<file path="config.mk">
export PLATFORM = asap7
export DESIGN_NAME = approx_booth_mult16
export DESIGN_NICKNAME = d
export VERILOG_FILES = /design/src/rtl/approx_booth_mult16_pkg.sv /design/src/rtl/approx_booth_mult16_booth_pp_gen.sv /design/src/rtl/approx_booth_mult16.sv
export SDC_FILE = /design/constraint.sdc
export NUM_CORES = 1
export LEC_CHECK = 0
export ABC_AREA = 1
export BUFFER_PORTS_ARGS = -buffer_cell BUFx2_ASAP7_75t_R
export CELL_PAD_IN_SITES_DETAIL_PLACEMENT = 0
export CELL_PAD_IN_SITES_GLOBAL_PLACEMENT = 1
export CORE_MARGIN = 1.2
export CORE_UTILIZATION = 39
export CORNER = BC
export CTS_CLUSTER_SIZE = 8
export DETAILED_ROUTE_END_ITERATION = 16
export PLACE_DENSITY_LB_ADDON = 0.08
export SLEW_MARGIN = 30
export SYNTH_ARGS = -nofsm -noshare
export SYNTH_HDL_FRONTEND = slang
export SYNTH_HIERARCHICAL = 1
export SYNTH_MINIMUM_KEEP_SIZE = 0
export SYNTH_SLANG_ARGS = --single-unit
export TNS_END_PERCENT = 20
</file>
<file path="constraint.sdc">
# times in ps, capacitances in fF
create_clock -name clk -period 447 [get_ports clk]
set_input_delay 0 -clock clk [delete_from_list [all_inputs] [get_ports clk]]
set_output_delay 0 -clock clk [all_outputs]
set_load 0.5 [all_outputs]
</file>
<file path="src/rtl/approx_booth_mult16_pkg.sv">
// Shared types, widths and helpers for the approximate radix-4 Booth multiplier.
package approx_mult_pkg;

  localparam int IN_W   = 16;
  localparam int OUT_W  = 32;
  localparam int NUM_PP = 8;

  typedef enum logic [2:0] {
    ZERO = 3'd0,
    POS1 = 3'd1,
    POS2 = 3'd2,
    NEG1 = 3'd3,
    NEG2 = 3'd4
  } booth_digit_e;

  // Mask keeping columns [OUT_W-1:vbl]; vbl=0 keeps every bit.
  function automatic logic [OUT_W-1:0] make_trunc_mask(input int vbl);
    logic [OUT_W-1:0] one;
    one = {{(OUT_W-1){1'b0}}, 1'b1};
    return ~((one << vbl) - one);
  endfunction

  // Group is {b[2i+1], b[2i], b[2i-1]}.
  function automatic booth_digit_e booth_decode(input logic [2:0] grp);
    booth_digit_e d;
    case (grp)
      3'b001, 3'b010: d = POS1;
      3'b011:         d = POS2;
      3'b100:         d = NEG2;
      3'b101, 3'b110: d = NEG1;
      default:        d = ZERO;
    endcase
    return d;
  endfunction

endpackage

</file>
<file path="src/rtl/approx_booth_mult16_booth_pp_gen.sv">
// One radix-4 Booth partial product: digit * sext32(A), shifted left by SHIFT columns.
module booth_pp_gen
  import approx_mult_pkg::*;
#(
  parameter int SHIFT = 0
) (
  input  logic [IN_W-1:0]  a_i,
  input  logic [2:0]       grp_i,
  output logic [OUT_W-1:0] pp_o
);

  booth_digit_e     digit;
  logic [OUT_W-1:0] a_ext;
  logic [OUT_W-1:0] mag;

  always_comb begin
    digit = booth_decode(grp_i);
    a_ext = {{(OUT_W-IN_W){a_i[IN_W-1]}}, a_i};
    mag   = '0;
    // Negation is a full two's-complement negate, so no correction bits are needed later.
    case (digit)
      POS1:    mag = a_ext;
      POS2:    mag = a_ext << 1;
      NEG1:    mag = -a_ext;
      NEG2:    mag = -(a_ext << 1);
      default: mag = '0;
    endcase
    pp_o = mag << SHIFT;
  end

endmodule

</file>
<file path="src/rtl/approx_booth_mult16.sv">
// Signed 16x16 broken-booth approximate multiplier; partial-product columns below VBL are dropped.
module approx_booth_mult16
  import approx_mult_pkg::*;
#(
  parameter int VBL = 10
) (
  input  logic                    clk,
  input  logic                    rst,
  input  logic                    in_valid,
  input  logic signed [IN_W-1:0]  A,
  input  logic signed [IN_W-1:0]  B,
  output logic                    out_valid,
  output logic signed [OUT_W-1:0] out
);

  // Handshake: no backpressure. in_valid qualifies A/B at a rising edge; out_valid is
  // high for exactly the cycle after each accepted pair, and out holds between products.

  localparam logic [OUT_W-1:0] TRUNC_MASK = make_trunc_mask(VBL);

  logic [IN_W:0]    b_ext;
  logic [OUT_W-1:0] pp [NUM_PP];
  logic [OUT_W-1:0] sum;
  logic [OUT_W-1:0] out_d, out_q;
  logic             valid_d, valid_q;

  assign b_ext = {B, 1'b0};

  for (genvar i = 0; i < NUM_PP; i++) begin : g_pp
    booth_pp_gen #(.SHIFT(2*i)) u_pp (
      .a_i   (A),
      .grp_i (b_ext[2*i+2 -: 3]),
      .pp_o  (pp[i])
    );
  end

  always_comb begin
    sum = '0;
    for (int i = 0; i < NUM_PP; i++) begin
      sum = sum + (pp[i] & TRUNC_MASK);
    end
    out_d   = in_valid ? sum : out_q;
    valid_d = in_valid;
  end

  always_ff @(posedge clk) begin
    if (rst) begin
      out_q   <= '0;
      valid_q <= 1'b0;
    end else begin
      out_q   <= out_d;
      valid_q <= valid_d;
    end
  end

  assign out       = out_q;
  assign out_valid = valid_q;

endmodule

</file>
* After elaboration in Yosys (flattened, before gate mapping)
Cells that the tools add are included.
** Operators by class
- Add/sub/neg operators :: 9
- Eq/ne operators :: 77
- Mux-type cells :: 16
- Reduce and logical (&&, ||, !) cells :: 14
** Operator list (count)
- 32-bit adder :: 7
- 32-bit one-hot mux with 4 select lines :: 1
- 30-bit one-hot mux with 4 select lines :: 1
- 28-bit one-hot mux with 4 select lines :: 1
- 26-bit one-hot mux with 4 select lines :: 1
- 24-bit one-hot mux with 4 select lines :: 1
- 3-bit by 2-bit equality test with 1-bit output (second input constant) :: 30
- 22-bit one-hot mux with 4 select lines :: 1
- 3-bit equality test (second input constant) :: 29
- 3-bit one-hot mux with 4 select lines :: 7
- 20-bit one-hot mux with 4 select lines :: 1
- 18-bit one-hot mux with 4 select lines :: 1
- 32-bit negation :: 2
- 3-bit by 1-bit equality test with 1-bit output (second input constant) :: 15
- 2-bit OR reduction :: 14
- 3-bit one-hot mux with 3 select lines :: 1
- 2-bit equality test (second input constant) :: 2
- 2-bit by 1-bit equality test with 1-bit output (second input constant) :: 1
** Word-level totals
- Register bits after elaboration :: 33
- Input port bits :: 35
- Output and inout bits :: 33
- Logic and storage cells :: 118

* Logic depth before layout (Yosys ltp)
- Depth after elaboration :: 12
- Depth in mapped cells :: 29
- Gate-level depth less buffers :: 28

* Hierarchy
Netlist, hierarchy kept.
** By module, submodules not included
- approx_booth_mult16 :: times used 1, cells an instance 657, area each 70.407 µm², sequential area each 6.707 µm²
- booth_pp_gen (g_pp[4].u_pp) :: times used 1, cells an instance 178, area each 18.604 µm², sequential area each 0.000 µm²
- booth_pp_gen (g_pp[5].u_pp) :: times used 1, cells an instance 176, area each 18.167 µm², sequential area each 0.000 µm²
- booth_pp_gen (g_pp[0].u_pp) :: times used 1, cells an instance 172, area each 18.021 µm², sequential area each 0.000 µm²
- booth_pp_gen (g_pp[6].u_pp) :: times used 1, cells an instance 170, area each 17.919 µm², sequential area each 0.000 µm²
- booth_pp_gen (g_pp[1].u_pp) :: times used 1, cells an instance 172, area each 17.642 µm², sequential area each 0.000 µm²
- booth_pp_gen (g_pp[2].u_pp) :: times used 1, cells an instance 169, area each 17.423 µm², sequential area each 0.000 µm²
- booth_pp_gen (g_pp[7].u_pp) :: times used 1, cells an instance 170, area each 17.394 µm², sequential area each 0.000 µm²
- booth_pp_gen (g_pp[3].u_pp) :: times used 1, cells an instance 166, area each 16.854 µm², sequential area each 0.000 µm²

* Worst setup path before layout
OpenSTA, ideal clock, no wires.
- Path kind :: in2reg
- Start :: in B[10]
- End :: reg out_q[26], in the netlist out[26]
- Setup time :: 14.7 ps
- Data arrival time :: 479.8 ps
- Data required time :: 432.3 ps
- Path slack :: -47.5 ps
- Cell stages on the path :: 25
- Buffers on the path :: 0
- Cells stage by stage :: INVx1 -> NAND2x2 -> NAND2x2 -> INVx1 -> NAND2x2 -> NOR2x1 -> OR4x1 -> FAx1 -> FAx1 -> INVx1 -> FAx1 -> FAx1 -> NOR2x1 -> FAx1 -> INVx1 -> AO21x1 -> AOI21x1 -> NOR2x1 -> OAI21x1 -> INVx2 -> AOI21x1 -> INVx2 -> AO21x2 -> XNOR2x1 -> AOI21x1
** RTL lines
- start, declared :: RTL line approx_booth_mult16.sv:11 : input logic signed [IN_W-1:0] B,
- end signal, assigned :: RTL line approx_booth_mult16.sv:51 : out_q <= out_d;
- end, declared :: RTL line approx_booth_mult16.sv:24 : logic [OUT_W-1:0] out_d, out_q;

==> out/results.ini <==
[status]
run_status = finished, violations left
failed_checks = negative setup slack

[setup_path]
critical_path_arrival_ps = 519
worst_path_most_repeated_cell = FAx1_ASAP7_75t_R
reg2reg_to = out[28]$_SDFFE_PP0P_
critical_path.reg2reg.startpoint = out[28]$_SDFFE_PP0P_
timing.reg2reg.setup_slack_ps = 367
cpPeakStageDelay_ps = 49
reg2reg_depth = 2
worst_setup_path_start_kind = primary input
critical_path.slowest_cell = FAx1_ASAP7_75t_R
crit_type = primary input to flip-flop
max_fo_critical_path = 4
endpoint_kind = flip-flop
worst_ep_required_time_ps = 470

[sta]
post-route-min-period_ps = 495.4
final-max-slew-violation-count = 0
timing.final.crit_share_pct = 110.8
hold_viol = 0
headroom_to_the_max_slew_limit_pct = 50.95
setup_repair_after_global_routing_missed_its_margin = true
setup_violations = 17
postLayoutSetupSlackWorst_ps = -48.39
worst-slew-pin-transition_ps = 156.9
max_freq_ghz = 2.019
worst_clock_skew_ps = 0

[power]
vdd.ir_drop.worst_uv = 14570
power_per_cell_area_nw_per_um2 = 23310
static-leakage-power_nw = 169.9
finalPower_mw = 5.617

[synthesis]
syn-cell-area_sq_um = 194.8
postSynthCellCount = 1856
synth_warnings = 40
post_synth.cell_area_avg_sq_um = 0.1050

[placed_design]
place_congestion = 0.5658
dp.cells = 2406
dp_slack_ps = -125.3
place.detailed.hpwl_um = 4482
io_buffers = 57

[clocking]
cts-root-buf = BUFx8_ASAP7_75t_R
cts-buffers-inserted = 3
ctsLongestPathBuffers = 2
tritoncts = done
tritoncts_num_sinks = 23
htree_num_levels = 1
worstSkewPairLatency_ps = 34
clk_transition_reported_paths_ps = 12

[global_routing]
global_router_s_overall_resource_usage_pct = 9.556
grt_first_pass_wirelength_um = 7520
global_route.overflow_total = 0
grt_start_max_net_pins = 28
vias_in_the_first_global_route = 14200

[flow_run]
drv.max_cap_violation_count = 0

[cells_and_area]
number_of_standard_cells_in_the_layout_taps_in_and_fillers_out = 2452
layout-drive-gt1-share_pct = 41.00
area.growth.synth_to_final_pct = 23.65
finalNetCount = 2446
antenna-diode-count = 0

[die]
die_h_um = 24.75
die_area_sq_um = 612.6
die_width_um = 24.75
top_level_ports = 68
core.rowCount = 82
core-area_sq_um = 493.8
floorplan.initialDensity_pct = 39.46

[detailed_routing]
wl_um = 4813
ant_nets = 0
detail_route.iter0.violations = 180
wl_per_cell_um = 1.963
drt-pass1-iter-count = 6
avg_vias_per_cell = 6.195
route.vias.total = 15190
remaining_drc_errors = 0

[hold_path]
worst_hold_path_type = primary input to flip-flop
holdCritStartpoint = in_valid
hold_depth = 2
min_delay_worst_endpoint = out[13]$_SDFFE_PP0P_

[power by group]
group          switching, mW  internal, mW
Clock                 0.0248        0.0334
Sequential            0.0159         0.144
Combinational           2.59          2.81
[critical path: cells and delay by family]
| kind | cells | cell delay (ps) |
|---|---|---|
| compound gates | 6 | 84 |
| xor+xnor | 2 | 37 |
| fa+ha+maj | 5 | 190 |
| buf+inv | 10 | 128 |
| simple gates | 7 | 72 |
[worst max-delay path by stage]
stage	from	to	cells past startpoint
3_3_place_gp	A[0]	out[27]$_SDFFE_PP0P_	20
4_1_cts	A[3]	out[30]$_SDFFE_PP0P_	29
3_5_place_dp	A[0]	out[28]$_SDFFE_PP0P_	19
2_1_floorplan	A[5]	out[26]$_SDFFE_PP0P_	27
5_1_grt	A[3]	out[30]$_SDFFE_PP0P_	30
6_report	A[3]	out[30]$_SDFFE_PP0P_	30
[area by class of cell]
type	count	area [sq um]
Clock buffer	4	0.5978
Fill cell	2906	252.9
Inverter	439	20.03
Multi-Input combinational cell	1260	156.8
Sequential cell	23	6.707
Tap cell	164	4.782
Tie cell	18	0.7873
Timing Repair Buffer	544	51.25
[per-stage QoR]
step / cell area (sq um) / TNS, ps / util (%) / hold slack, ps
final: 240.9 / -538.7 / 48.79 / 2.790
after global routing: 240.9 / -905.5 / 48.79 / 3.683
after CTS: 238.9 / -673.6 / 48.38 / 1.821
after detailed placement: 234.3 / -2104 / 47.45 / 38.09
after global placement: 234.3 / -1984 / 47.45 / 37.58
after floorplan: 195.4 / -291.3 / - / 4.834
[registers in the layout (all words and copies together), names as in the netlist]
register,flops
out,22
out_valid,1
[routing by layer]
| metal | GRT usage, % | up-vias | routed length (um) |
|---|---|---|---|
| M3 | 20.04 | 454 | 2422 |
| M5 | 0.6554 | 0 | 41 |
| M1 | - | 6088 | - |
| M7 | 0 | - | 0 |
| M4 | 0.9479 | 39 | 228 |
| M2 | 24.27 | 8610 | 2121 |
| M6 | 0 | 0 | 0 |
[what timing repair did]
action                                  in CTS  in global routing
gates resized for setup                     54                 12
endpoints found under the setup margin      18                 18
hold buffers                                 1                  0
setup buffers                               23                 19
hold endpoints to repair                     1                  0
pin swaps                                   85                 71
[layout by cell type (no fill, tap or decap), types with 5 or more instances in the layout]
master,instances
OAI22x1_ASAP7_75t_R,40
AOI22x1_ASAP7_75t_R,24
DFFHQNx1_ASAP7_75t_R,23
NAND2x2_ASAP7_75t_R,84
AND2x4_ASAP7_75t_R,5
AND2x2_ASAP7_75t_R,73
XOR2x2_ASAP7_75t_R,58
BUFx2_ASAP7_75t_R,52
OAI21x1_ASAP7_75t_R,50
NOR2x1_ASAP7_75t_R,133
XNOR2x2_ASAP7_75t_R,15
OA21x2_ASAP7_75t_R,10
BUFx6f_ASAP7_75t_R,65
AOI221x1_ASAP7_75t_R,5
NOR3x1_ASAP7_75t_R,7
AO21x2_ASAP7_75t_R,6
NAND2x1_ASAP7_75t_R,235
OR4x1_ASAP7_75t_R,8
TIELOx1_ASAP7_75t_R,18
FAx1_ASAP7_75t_R,122
INVx2_ASAP7_75t_R,50
AOI21x1_ASAP7_75t_R,131
AND3x1_ASAP7_75t_R,19
INVx1_ASAP7_75t_R,386
NAND3x1_ASAP7_75t_R,60
AO21x1_ASAP7_75t_R,59
BUFx3_ASAP7_75t_R,417
OR2x2_ASAP7_75t_R,8
XOR2x1_ASAP7_75t_R,20
NOR2x2_ASAP7_75t_R,76
BUFx4f_ASAP7_75t_R,9
Power figures use the tool's default switching activity.
